`src/rtl/clint_timer.sv`:
```
// Core-local interruptor: free-running 64-bit mtime, per-hart mtimecmp and msip,
// exposed as a single-outstanding-request bus slave with a one-cycle response.
module clint_timer #(
    parameter int unsigned N_HARTS   = 1,
    parameter int unsigned PRESCALE  = 1,
    parameter logic [31:0] BASE_ADDR = 32'h0200_0000
) (
    input  logic               i_clk,
    input  logic               i_rst,
    input  logic               i_bus_DV,
    input  logic [31:0]        i_bus_address,
    input  logic [31:0]        i_bus_data,
    input  logic               i_write_notread,
    input  logic [2:0]         i_bhw,
    output logic [31:0]        o_bus_data,
    output logic               o_bus_DV,
    output logic [N_HARTS-1:0] o_timer_int,
    output logic [N_HARTS-1:0] o_soft_int,
    output logic [63:0]        o_mtime
);

    localparam int unsigned    PS_W    = (PRESCALE > 1) ? $clog2(PRESCALE) : 1;
    localparam logic [PS_W-1:0] PS_MAX = PS_W'(PRESCALE - 1);
    localparam logic [15:0]    BASE_HI = BASE_ADDR[31:16];

    typedef enum logic {
        IDLE,
        RESP
    } state_t;

    state_t             state_q;
    state_t             state_d;
    logic               accept;
    logic               wr_word;

    logic [PS_W-1:0]    ps_q;
    logic               tick;
    logic [63:0]        mtime_q;
    logic [63:0]        mtimecmp_q [N_HARTS];
    logic [N_HARTS-1:0] msip_q;
    logic [N_HARTS-1:0] timer_match;

    logic               bus_dv_q;
    logic [31:0]        bus_data_q;
    logic [N_HARTS-1:0] timer_q;
    logic [N_HARTS-1:0] soft_q;

    logic [15:0]        offset;
    logic               claimed;
    logic               msip_sel;
    logic               cmp_sel;
    logic               mtime_sel;
    logic               hi_word;
    logic [11:0]        msip_idx;
    logic [10:0]        cmp_idx;
    logic [31:0]        rdata;
    logic               unused_addr_bits;

    // Address decode; byte lane bits are don't-care since reads return full words.
    assign offset           = i_bus_address[15:0];
    assign claimed          = (i_bus_address[31:16] == BASE_HI);
    assign msip_sel         = (offset[15:14] == 2'b00);
    assign cmp_sel          = (offset[15:14] == 2'b01);
    assign mtime_sel        = (offset[15:3] == 13'h17FF);
    assign hi_word          = offset[2];
    assign msip_idx         = offset[13:2];
    assign cmp_idx          = offset[13:3];
    assign unused_addr_bits = ^i_bus_address[1:0];

    // Read mux; unmapped and out-of-range hart offsets read as zero.
    always_comb begin
        rdata = 32'd0;
        if (mtime_sel) begin
            rdata = hi_word ? mtime_q[63:32] : mtime_q[31:0];
        end
        for (int h = 0; h < int'(N_HARTS); h++) begin
            if (msip_sel && (msip_idx == 12'(h))) begin
                rdata = {31'd0, msip_q[h]};
            end
            if (cmp_sel && (cmp_idx == 11'(h))) begin
                rdata = hi_word ? mtimecmp_q[h][63:32] : mtimecmp_q[h][31:0];
            end
        end
    end

    // Response FSM state register.
    always_ff @(posedge i_clk or posedge i_rst) begin
        if (i_rst) begin
            state_q <= IDLE;
        end else begin
            state_q <= state_d;
        end
    end

    // Next-state: requests are only accepted in IDLE; anything arriving in RESP is dropped.
    always_comb begin
        state_d = state_q;
        accept  = 1'b0;
        case (state_q)
            IDLE: begin
                if (i_bus_DV && claimed) begin
                    accept  = 1'b1;
                    state_d = RESP;
                end
            end
            RESP:    state_d = IDLE;
            default: state_d = IDLE;
        endcase
    end

    assign wr_word = accept && i_write_notread && (i_bhw == 3'b100);
    assign tick    = (ps_q == PS_MAX);

    // Time base; a bus write to one mtime word wins over the increment for that word.
    always_ff @(posedge i_clk or posedge i_rst) begin
        if (i_rst) begin
            ps_q    <= '0;
            mtime_q <= 64'd0;
        end else begin
            ps_q <= tick ? '0 : ps_q + PS_W'(1);
            if (wr_word && mtime_sel && !hi_word) begin
                mtime_q[31:0] <= i_bus_data;
            end else if (wr_word && mtime_sel && hi_word) begin
                mtime_q[63:32] <= i_bus_data;
                if (tick) begin
                    mtime_q[31:0] <= mtime_q[31:0] + 32'd1;
                end
            end else if (tick) begin
                mtime_q <= mtime_q + 64'd1;
            end
        end
    end

    // Per-hart msip and mtimecmp registers.
    always_ff @(posedge i_clk or posedge i_rst) begin
        if (i_rst) begin
            msip_q <= '0;
            for (int h = 0; h < int'(N_HARTS); h++) begin
                mtimecmp_q[h] <= 64'hFFFF_FFFF_FFFF_FFFF;
            end
        end else begin
            for (int h = 0; h < int'(N_HARTS); h++) begin
                if (wr_word && msip_sel && (msip_idx == 12'(h))) begin
                    msip_q[h] <= i_bus_data[0];
                end
                if (wr_word && cmp_sel && (cmp_idx == 11'(h))) begin
                    if (hi_word) begin
                        mtimecmp_q[h][63:32] <= i_bus_data;
                    end else begin
                        mtimecmp_q[h][31:0] <= i_bus_data;
                    end
                end
            end
        end
    end

    always_comb begin
        timer_match = '0;
        for (int h = 0; h < int'(N_HARTS); h++) begin
            timer_match[h] = (mtime_q >= mtimecmp_q[h]);
        end
    end

    // Registered interrupt levels and bus response.
    always_ff @(posedge i_clk or posedge i_rst) begin
        if (i_rst) begin
            timer_q    <= '0;
            soft_q     <= '0;
            bus_dv_q   <= 1'b0;
            bus_data_q <= 32'd0;
        end else begin
            timer_q    <= timer_match;
            soft_q     <= msip_q;
            bus_dv_q   <= accept;
            bus_data_q <= accept ? rdata : 32'd0;
        end
    end

    assign o_bus_DV    = bus_dv_q;
    assign o_bus_data  = bus_data_q;
    assign o_timer_int = timer_q;
    assign o_soft_int  = soft_q;
    assign o_mtime     = mtime_q;

endmodule

```
`config.mk`:
```
export PLATFORM = ihp-sg13g2
export DESIGN_NAME = clint_timer
export DESIGN_NICKNAME = d
export VERILOG_FILES = /design/src/rtl/clint_timer.sv
export SDC_FILE = /design/constraint.sdc
export NUM_CORES = 1
export LEC_CHECK = 0
export BUFFER_PORTS_ARGS = -buffer_cell sg13g2_buf_2
export CAP_MARGIN = 40
export CORE_MARGIN = 18
export CORE_UTILIZATION = 52
export CTS_BUF_LIST = sg13g2_buf_16
export DETAILED_ROUTE_END_ITERATION = 8
export PLACE_DENSITY = 0.78
export SYNTH_ARGS = -nofsm -noshare
export SYNTH_HDL_FRONTEND = slang
export SYNTH_SLANG_ARGS = --single-unit
```
`constraint.sdc`:
```
create_clock -name i_clk -period 3.04 [get_ports i_clk]
set_input_delay 0.304 -clock i_clk [delete_from_list [all_inputs] [get_ports i_clk]]
set_output_delay 0.304 -clock i_clk [all_outputs]
set_load 0.02 [all_outputs]
```
After elaboration in Yosys (flattened, before gate mapping). Cells that the tools add are included.

Eq/ne operators: 6. Mux-type cells: 14. $lt $le $gt $ge: 1. Bitwise operators: 3. Reduce and logical (&&, ||, !) cells: 19. $add $sub $neg: 3.

Operator list (number): 32-bit two-way mux (8); 64-bit two-way mux (2); 64-bit by 1-bit adder with 64-bit output, second input constant (1); 64-bit >= comparator (1); 32-bit by 1-bit adder with 32-bit output, second input constant (1); 16-bit by 10-bit equality test with 1-bit output, second input constant (1); 13-bit equality test, second input constant (1); 1-bit logical AND (12); 12-bit zero test (1); 11-bit zero test (1); 2-bit AND reduction (3); 2-bit by 1-bit inequality test with 1-bit output, second input constant (2); 3-bit equality test, second input constant (1); 1-bit two-way mux (3); 1-bit inverter (3); 2-bit by 1-bit equality test with 1-bit output, second input constant (1); 2-bit zero test (1); 1-bit one-hot mux with 2 select lines (1); 1-bit adder, second input constant (1); 1-bit zero test (1).

Register bits after elaboration: 166.

Longest topological paths before layout. Gate-level depths: netlist of the first run.

Depth after elaboration: 10. Gate-level depth with buffers: 13.

Worst setup path after synthesis of the first run. OpenSTA, ideal clock, no wires.

Path kind: reg-to-reg. Start: reg mtime_q[3], in the netlist o_mtime[3]. End: reg mtime_q[53], in the netlist o_mtime[53]. Data arrival time: 1.716 ns. Stages on the path, launching flop included: 14. Path buffers: 5. Path slack: 1.185 ns. Period minus slack after synthesis: 1.855 ns. Path through: dfrbpq_1 buf_8 and4_1 buf_8 and4_2 nand4_1 buf_1 or4_1 buf_2 nor2_2 buf_8 and4_1 nor3_1 a221oi_1.

Longest elaborated chain between the ends: 3.

Ends and longest elaborated chain: start, declared (line 38) `logic [63:0] mtime_q;`; start signal, assigned (line 122) `mtime_q[31:0] <= i_bus_data;`; start signal, assigned (line 126) `mtime_q[31:0] <= mtime_q[31:0] + 32'd1;`; start signal, assigned (line 129) `mtime_q <= mtime_q + 64'd1;`; 64-bit by 1-bit adder with 64-bit output (line 129); 64-bit two-way mux (line 128) `end else if (tick) begin`; 64-bit two-way mux (line 123) `end else if (wr_word && mtime_sel && hi_word) begin`.

No other way between the ends. The select of a mux whose other input is x is not followed. A chain may end at the register's enable or synchronous reset.

Worst setup path in the final report of the first run.
Start: reg mtime_q[3], in the netlist o_mtime[3]. End: reg mtime_q[59], in the netlist o_mtime[59].

The elaborated chain is that of the path after synthesis.

==> impl_metrics.ini, run 1 <==
[grt]
grt_pass1_wl_um = 63700
grt_start_max_net_pins = 17
grt.total_usage_pct = 11.3
grt_pass1_vias = 8961
grt-ovfl-total = 0
antenna_found_initial = 0

[critical_path]
critPathArrivalTime_ps = 2490
crit_family = simple AND/OR/NAND/NOR gates
start_kind = register
endpoint_kind = register
cpPeakStageDelay_ps = 370
critPathMostFrequentCell = nand4_1
r2r_cells = 8
cp_max_fo = 7
critical_path_required_ps = 3210
crit_buf_inv = 1
worstSetupPathType = register to register
path_cells = and4_1 > and4_2 > nand4_1 > buf_1 > or4_1 > nor3_2 > nand4_1 > and3_1
cp_num_cells = 8
crit_slowest_cell = nand4_1

[yosys]
synth_xor_area_share_pct = 4.60
synth_comb_area_leader = simple AND/OR/NAND/NOR gates
netlist_instances = 1179
synthSimpleGateAreaFrac_pct = 24.2
post_synth.cell_area_avg_um2 = 15.2
synth_seq_cells = 164
synth_nets = 1250
synthFlopType = dfrbpq_1
ys_types = 39
syn_area_um2 = 18000
ys_seq_area_share_pct = 44.7
synth.area.mux_share_pct = 3.04
synth_compound_area_share_pct = 15.2
ys_warn_count = 1

[place]
placed_area_um2 = 19000
port_buffers = 167
hpwlAfterDp_um = 32100
place_congestion = 0.621

[cells_and_area]
drive_gt1_share_pct = 16.7
num_antenna_cells = 0
area_growth_pct = 18.1
design_area_um2 = 21200
nets = 1458

[pwr]
pwr-share-clk_pct = 51.5
p_int_uw = 5250
p_seq_share_pct = 46.3
power.switching_uw = 937
switching_share_pct = 15.1
power_density_nw_per_um2 = 292
finalPower_uw = 6190
vdd_drop_max_uv = 6350
combPwrFrac_pct = 2.2
p_leak_uw = 0.923

[drt]
drc = 0
viasPerCell = 6.65
top_layer = Metal4
wl_metal4_um = 2110
vias = 9234
route.metal3.wl_um = 18800
wl_metal2_um = 21400
drt_iter0_drc = 773
wl_per_cell_um = 30.5
routed_wl_um = 42300
postRouteAntennaNets = 0
first_pass_iters = 5

[floorplan]
fp-row-count = 48
tap_cells = 0
die_h_um = 222
io_pins = 170
core_um2 = 33600
die_x_um = 222
start_util_pct = 53.5
fp.dieArea_um2 = 49200

[clock_network]
clk_path_buf_depth = 3
post_cts_resized = 0
cts_num_sinks = 164
cts_made_buffers = 49
cts_tree = built
clk_pin_slew_ps = 20
cts_setup_buffers = 0
htreeDepth = 5
clk_latency_ps = 290
hold_buffers = 0
cts_root_buf = buf_16

[sta]
period_needed_ps = 2320
max_freq_mhz = 431
fin_crit_sh_pct = 76.4
hold_ws_ps = 181
finalSetupViolations = 0
hold_violations = 0
drv_slew = 0
max-slew-margin-rel_pct = 83.5
setup_tns_ps = 0
drv_fanout = 1
rsz0062_at_grt = no
tightestPinTransition_ps = 414
finClkSkew_ps = 5.68

[worst_hold_path]
hold_path_depth = 2
min_path_type = primary input to register

[run]
maxCapViolations = 0

[status]
violations = max-fanout violations
status = finished with violations
[registers in the layout, summed over array words and instances, names as in the netlist]
| register | flops |
|---|---|
| msip_q | 1 |
| mtimecmp_q | 64 |
| o_bus_DV | 1 |
| o_bus_data | 32 |
| o_mtime | 64 |
| o_soft_int | 1 |
| o_timer_int | 1 |
[per-stage QoR]
stage / util [%] / instances / setup slack [ps]
3_5_place_dp: 56.4 / 1336 / 759
3_3_place_gp: 56.4 / 1336 / 808
2_1_floorplan: - / 1179 / 1110
5_1_grt: 63.1 / 1389 / 518
4_1_cts: 63.1 / 1389 / 736
6_report: 63.1 / 1389 / 719
[kinds of logic (layout without fill, tap and decap cells)]
kind of cell / Yosys count / after routing
AO/OA/AOI/OAI: 277 / 277
flip-flops: 164 / 164
AND/OR/NAND/NOR: 500 / 500
XOR/XNOR: 57 / 57
multiplexers: 30 / 30
buffers and inverters: 151 / 361
[power by group through the flow]
stage | logic, uW | registers (uW) | clock network (uW)
finish | 135 | 2860 | 3190
global route | 147 | 2860 | 3290
CTS | 134 | 2860 | 3200
detailed placement | 133 | 2880 | 0
global placement | 129 | 2880 | 0
floorplan | 62.6 | 2890 | 0
[synthesized netlist by cell type, types with 5 or more instances]
library cell	n	share of area (%)
and2_1	26	1.3
a221oi_1	21	1.7
xnor2_1	35	2.8
nand2b_1	43	2.2
nor2b_1	6	0.30
a22oi_1	48	2.9
nor3_1	37	1.9
or2_1	13	0.66
mux2_1	29	2.9
and3_1	5	0.35
nand2_1	143	5.8
or4_1	8	0.65
xor2_1	22	1.8
buf_8	25	3.3
inv_1	31	0.94
and4_1	11	0.89
dfrbpq_1	164	45
a21oi_1	43	2.2
nand3_1	36	1.8
buf_1	86	3.5
nor4_1	20	1.2
nor2_1	114	4.6
nand4_1	22	1.3
o21ai_1	160	8.1
[worst paths after layout]
kind | start | to | slack [ps]
max | o_mtime[3]$_DFF_PP0_ | o_mtime[59]$_DFFE_PP0P_ | 720
min | i_bus_data[18] | mtimecmp_q[50]$_DFFE_PP1P_ | 180
max reg2reg | o_mtime[3]$_DFF_PP0_ | o_mtime[59]$_DFFE_PP0P_ | 720
min reg2reg | msip_q$_DFFE_PP0P_ | o_soft_int$_DFF_PP0_ | 230
max in group asynchronous | i_rst | o_bus_data[8]$_DFF_PP0_ | 1930
min in group asynchronous | i_rst | o_mtime[60]$_DFFE_PP0P_ | 490
[per-layer routing]
metal / vias to the layer above / global-route usage (%)
Metal5: - / 0
Metal2: 4274 / 27.9
Metal1: 4626 / -
Metal4: 0 / 0.447
Metal3: 334 / 18.0
[cell type report]
cell class / count / area, um2
Clock inverter: 4 / 21.8
Inverter: 32 / 178
Sequential cell: 164 / 8030
Clock buffer: 49 / 2220
Fill cell: 1712 / 12400
Multi-Input combinational cell: 864 / 8450
Timing Repair Buffer: 276 / 2310
[layout by cell type (no fill, tap or decap), drive strengths merged]
cell type,count
nand3,36
o21ai,160
inv,36
or2,14
dfrbpq,164
buf,325
and3,5
or3,4
nor4,22
nand4,22
and4,12
and2,26
mux2,30
xor2,22
nand2b,44
nor2,117
a221oi,21
a21o,4
nand2,144
xnor2,35
nor2b,6
nand3b,2
a22oi,48
or4,8
nor3,38
a21oi,44
Power figures use the tool's default switching activity.
==> inputs of run 2 (changes only) <==
CORE_UTILIZATION = 58   (was 52)
PLACE_DENSITY = 0.83   (was 0.78)
clock period = 2.3 ns   (was 3.04 ns; I/O delays follow)
==> run 2 against run 1 <==
Routed wire length is 1.6% higher. Setup slack got worse by 540 ps. Global-route usage is 1.3 points higher. Core utilization up 6.8 points. The flow still finishes with violations (max-fanout violations). Final area rose by 0.71%. Via count increased by 3.6%. Non-clock buffer count rose by 17. Clock power rose by 33%. Clock skew up 14 ps. Sequential cell count unchanged. Hold slack worse by 86 ps. Cell count increased by 1.2%. Largest cell class unchanged.
==> impl_metrics.ini, run 2 (synthesis results as in run 1) <==
[sta]
finalSetupViolations = 0
tightestPinTransition_ps = 328
setup_tns_ps = 0
fin_crit_sh_pct = 92.1
hold_violations = 0
drv_fanout = 1
finClkSkew_ps = 20.0
max-slew-margin-rel_pct = 86.9
max_freq_mhz = 472
period_needed_ps = 2120
drv_slew = 0
rsz0062_at_grt = no

[clock_network]
clk_latency_ps = 300
cts_root_buf = buf_16
cts_setup_buffers = 0
clk_path_buf_depth = 3
cts_num_sinks = 164
hold_buffers = 0
clk_pin_slew_ps = 20
cts_tree = built
post_cts_resized = 0
htreeDepth = 5
cts_made_buffers = 49

[drt]
wl_per_cell_um = 30.6
routed_wl_um = 43000
first_pass_iters = 5
drc = 0
drt_iter0_drc = 900
vias = 9565
postRouteAntennaNets = 0
viasPerCell = 6.80

[grt]
grt.total_usage_pct = 12.6
grt_start_max_net_pins = 17
grt-ovfl-total = 0
antenna_found_initial = 0
grt_pass1_wl_um = 65400
grt_pass1_vias = 9088

[cells_and_area]
final_common_cell = buf_2
num_antenna_cells = 0
drive_gt1_share_pct = 17.0
fillers = 1385
design_area_um2 = 21400
final_cell_mix = buf_2 (174), dfrbpq_1 (164), o21ai_1 (160)
nets = 1475
area_growth_pct = 18.9

[critical_path]
critPathArrivalTime_ps = 2280
start_kind = register
critical_path_required_ps = 2470
cp_max_fo = 6
endpoint_kind = register
worstSetupPathType = register to register

[place]
placed_area_um2 = 19100
hpwlAfterDp_um = 32300
port_buffers = 167
place_congestion = 0.610

[floorplan]
fp-row-count = 46
die_h_um = 212
fp.dieArea_um2 = 45000
start_util_pct = 58.8
tap_cells = 0
core_um2 = 30500
die_x_um = 212
io_pins = 170

[pwr]
power_density_nw_per_um2 = 384
vdd_drop_max_uv = 10300
p_leak_uw = 0.734

[run]
maxCapViolations = 0

[status]
status = finished with violations
violations = max-fanout violations

[worst_hold_path]
min_path_type = primary input to register
[run 2: final cells by class]
cell class	instances	area [um2]	area share, %
clock buffers	49	2220	10.4
clock inverters	4	21.8	0.102
inverters	32	178	0.832
multi-input cells	864	8460	39.6
flip-flops and latches	164	8030	37.6
repair buffers	293	2450	11.5
[run 2: per-layer routing]
metal   wire length, um  track usage [%]
Metal5              127                0
Metal4             2920            0.661
Metal3            18900             19.5
Metal2            21100             31.7
[run 2: worst paths after layout]
path	from	end	slack, ps	depth (start not counted)
max in group asynchronous	i_rst	o_mtime[39]$_DFFE_PP0P_	1260	5
max	o_mtime[15]$_DFF_PP0_	o_mtime[59]$_DFFE_PP0P_	180	7
min	i_bus_data[8]	mtimecmp_q[40]$_DFFE_PP1P_	100	2
min in group asynchronous	i_rst	o_mtime[27]$_DFF_PP0_	390	3
max reg2reg	o_mtime[15]$_DFF_PP0_	o_mtime[59]$_DFFE_PP0P_	180	7
min reg2reg	msip_q$_DFFE_PP0P_	o_soft_int$_DFF_PP0_	230	0
[run 2: stage by stage]
stage	instances	hold slack (ps)	utilization [%]	total power (uW)	setup slack (ps)
4_1_cts	1406	63.3	69.9	8200	202
3_5_place_dp	1353	212	62.6	3990	264
6_report	1406	95.0	70.0	8210	183
3_3_place_gp	1353	214	62.6	3980	302
2_1_floorplan	1179	203	-	3900	441
5_1_grt	1406	37.0	70.0	8350	20.5
[run 2: power breakdown]
group,switching (uW),internal (uW)
Sequential,0.000311,3780
Combinational,113,68.4
Clock,1160,3090
Total,1270,6940
[run 2: critical path, cell delays in order (launching register included)]
cell,delay (ps)
dfrbpq_1,230
nand4_1,310
nor4_2,280
nand4_1,290
or4_1,350
nor3_2,220
nand4_1,200
and3_1,130
==> inputs of run 3 (changes only) <==
==> constraint.sdc (replaced) <==
create_clock -name i_clk -period 2.3 [get_ports i_clk]
set_input_delay 0.46 -clock i_clk [delete_from_list [all_inputs] [get_ports i_clk]]
set_output_delay 0.46 -clock i_clk [all_outputs]
set_load 0.02 [all_outputs]
==> run 3 against run 2 <==
The flow still finishes with violations (max-fanout violations). Sequential power about the same. Final area increased by 0.37%. Clock skew decreased by 12 ps. Power decreased by 0.30%. Sequential share of layout area decreased by 0.14 points. Sequential cell count unchanged. Via count decreased by 1.0%. Highest routed layer unchanged.
==> impl_metrics.ini, run 3 (synthesis results as in run 1) <==
[floorplan]
die_x_um = 212
fp.dieArea_um2 = 45000
io_pins = 170
die_h_um = 212
tap_cells = 0
fp-row-count = 46
core_um2 = 30500
start_util_pct = 58.8

[pwr]
pwr-share-clk_pct = 51.5
switching_share_pct = 15.2
p_leak_uw = 0.731
p_int_uw = 6940
p_seq_share_pct = 46.2
combPwrFrac_pct = 2.2
power.switching_uw = 1240
vdd_drop_max_uv = 4910
power_density_nw_per_um2 = 382

[cells_and_area]
seq_area_um2 = 8030
final_cell_mix = buf_2 (175), dfrbpq_1 (164), o21ai_1 (160)
nets = 1487
num_antenna_cells = 0
drive_gt1_share_pct = 16.9
area_growth_pct = 19.3
fillers = 1383
final_common_cell = buf_2
multi_input_area_um2 = 8450

[sta]
fin_ws_ps = 196
max_freq_mhz = 475
setup_tns_ps = 0
tightestPinTransition_ps = 536
fin_crit_sh_pct = 91.5
finClkSkew_ps = 8.42
rsz0062_at_grt = no
hold_violations = 0
finalSetupViolations = 0
drv_fanout = 1
period_needed_ps = 2100
max-slew-margin-rel_pct = 78.6
hold_ws_ps = 227
drv_slew = 0

[place]
hpwlAfterDp_um = 32400
place_congestion = 0.606
port_buffers = 167
dp_slack_ps = 197

[drt]
viasPerCell = 6.68
drc = 0
postRouteAntennaNets = 0
drt_iter0_drc = 766
wl_per_cell_um = 29.8
vias = 9466
routed_wl_um = 42300
first_pass_iters = 5

[status]
status = finished with violations
violations = max-fanout violations

[grt]
grt.total_usage_pct = 12.4
grt_start_max_net_pins = 17
antenna_found_initial = 0
grt-ovfl-total = 0
grt_pass1_wl_um = 64800
grt_pass1_vias = 9146

[clock_network]
cts_made_buffers = 49
htreeDepth = 5
clk_path_buf_depth = 3
hold_buffers = 0
post_cts_resized = 0
clk_pin_slew_ps = 20
cts_root_buf = buf_16
cts_num_sinks = 164
cts_setup_buffers = 0
clk_latency_ps = 290
cts_tree = built

[critical_path]
critPathMostFrequentCell = and4_1
crit_buf_inv = 1
endpoint_kind = register
r2r_cells = 9
critPathCapture = o_mtime[63]$_DFFE_PP0P_
worstSetupPathType = register to register
cpPeakStageDelay_ps = 300
rr_endpoint = o_mtime[63]$_DFFE_PP0P_
cp_max_fo = 7
start_kind = register
crit_family = simple AND/OR/NAND/NOR gates
critPathArrivalTime_ps = 2270
path_cells = and4_1 > and4_2 > nand4_1 > buf_1 > nor4_1 > and4_1 > a21o_1 > a21oi_1 > nor2_1
r2r_slack_ps = 200
r2r_start = o_mtime[3]$_DFF_PP0_
crit_start = o_mtime[3]$_DFF_PP0_
critical_path_required_ps = 2460
crit_slowest_cell = and4_1
cp_num_cells = 9

[worst_hold_path]
min_path_type = register to register

[run]
maxCapViolations = 0
## run 3: changes by cell type in the layout (fill, tap and decap cells not counted), sizes merged
cell	previous run	this run
buf	342	354
## run 3: cell type report
type,count,share of cell area (%)
Clock buffer,49,10.4
Sequential cell,164,37.5
Multi-Input combinational cell,864,39.4
Inverter,32,0.829
Clock inverter,4,0.102
Timing Repair Buffer,305,11.8
## run 3: power by group through the flow
stage / combinational (uW) / clock (uW) / sequential (uW)
CTS: 182 / 4220 / 3780
global route: 200 / 4350 / 3780
global placement: 175 / 0 / 3810
detailed placement: 180 / 0 / 3810
floorplan: 82.7 / 0 / 3820
finish: 184 / 4220 / 3780
## run 3: worst min-delay path by stage
stage                             from              endpoint  slack (ps)  depth (start not counted)
floorplan           msip_q$_DFFE_PP0P_  o_soft_int$_DFF_PP0_         200                          0
global placement    msip_q$_DFFE_PP0P_  o_soft_int$_DFF_PP0_         210                          0
detailed placement  msip_q$_DFFE_PP0P_  o_soft_int$_DFF_PP0_         220                          0
CTS                 msip_q$_DFFE_PP0P_  o_soft_int$_DFF_PP0_         230                          0
global route        msip_q$_DFFE_PP0P_  o_soft_int$_DFF_PP0_         240                          0
finish              msip_q$_DFFE_PP0P_  o_soft_int$_DFF_PP0_         230                          0
## run 3: layer usage
layer / global-route usage [%] / vias to the layer above / routed length [um]
Metal5: 0.0776 / - / 82
Metal4: 0.523 / 8 / 2600
Metal3: 19.1 / 447 / 18600
Metal2: 31.4 / 4329 / 21000
Metal1: - / 4682 / -
## run 3: through the flow
stage               util [%]  cell area [um2]  total power (uW)  std cells
floorplan                  -            18000              3900       1179
global placement        62.8            19200              3980       1364
detailed placement      62.9            19200              3990       1365
CTS                     70.2            21400              8180       1418
global route            70.2            21400              8330       1418
finish                  70.2            21400              8180       1418
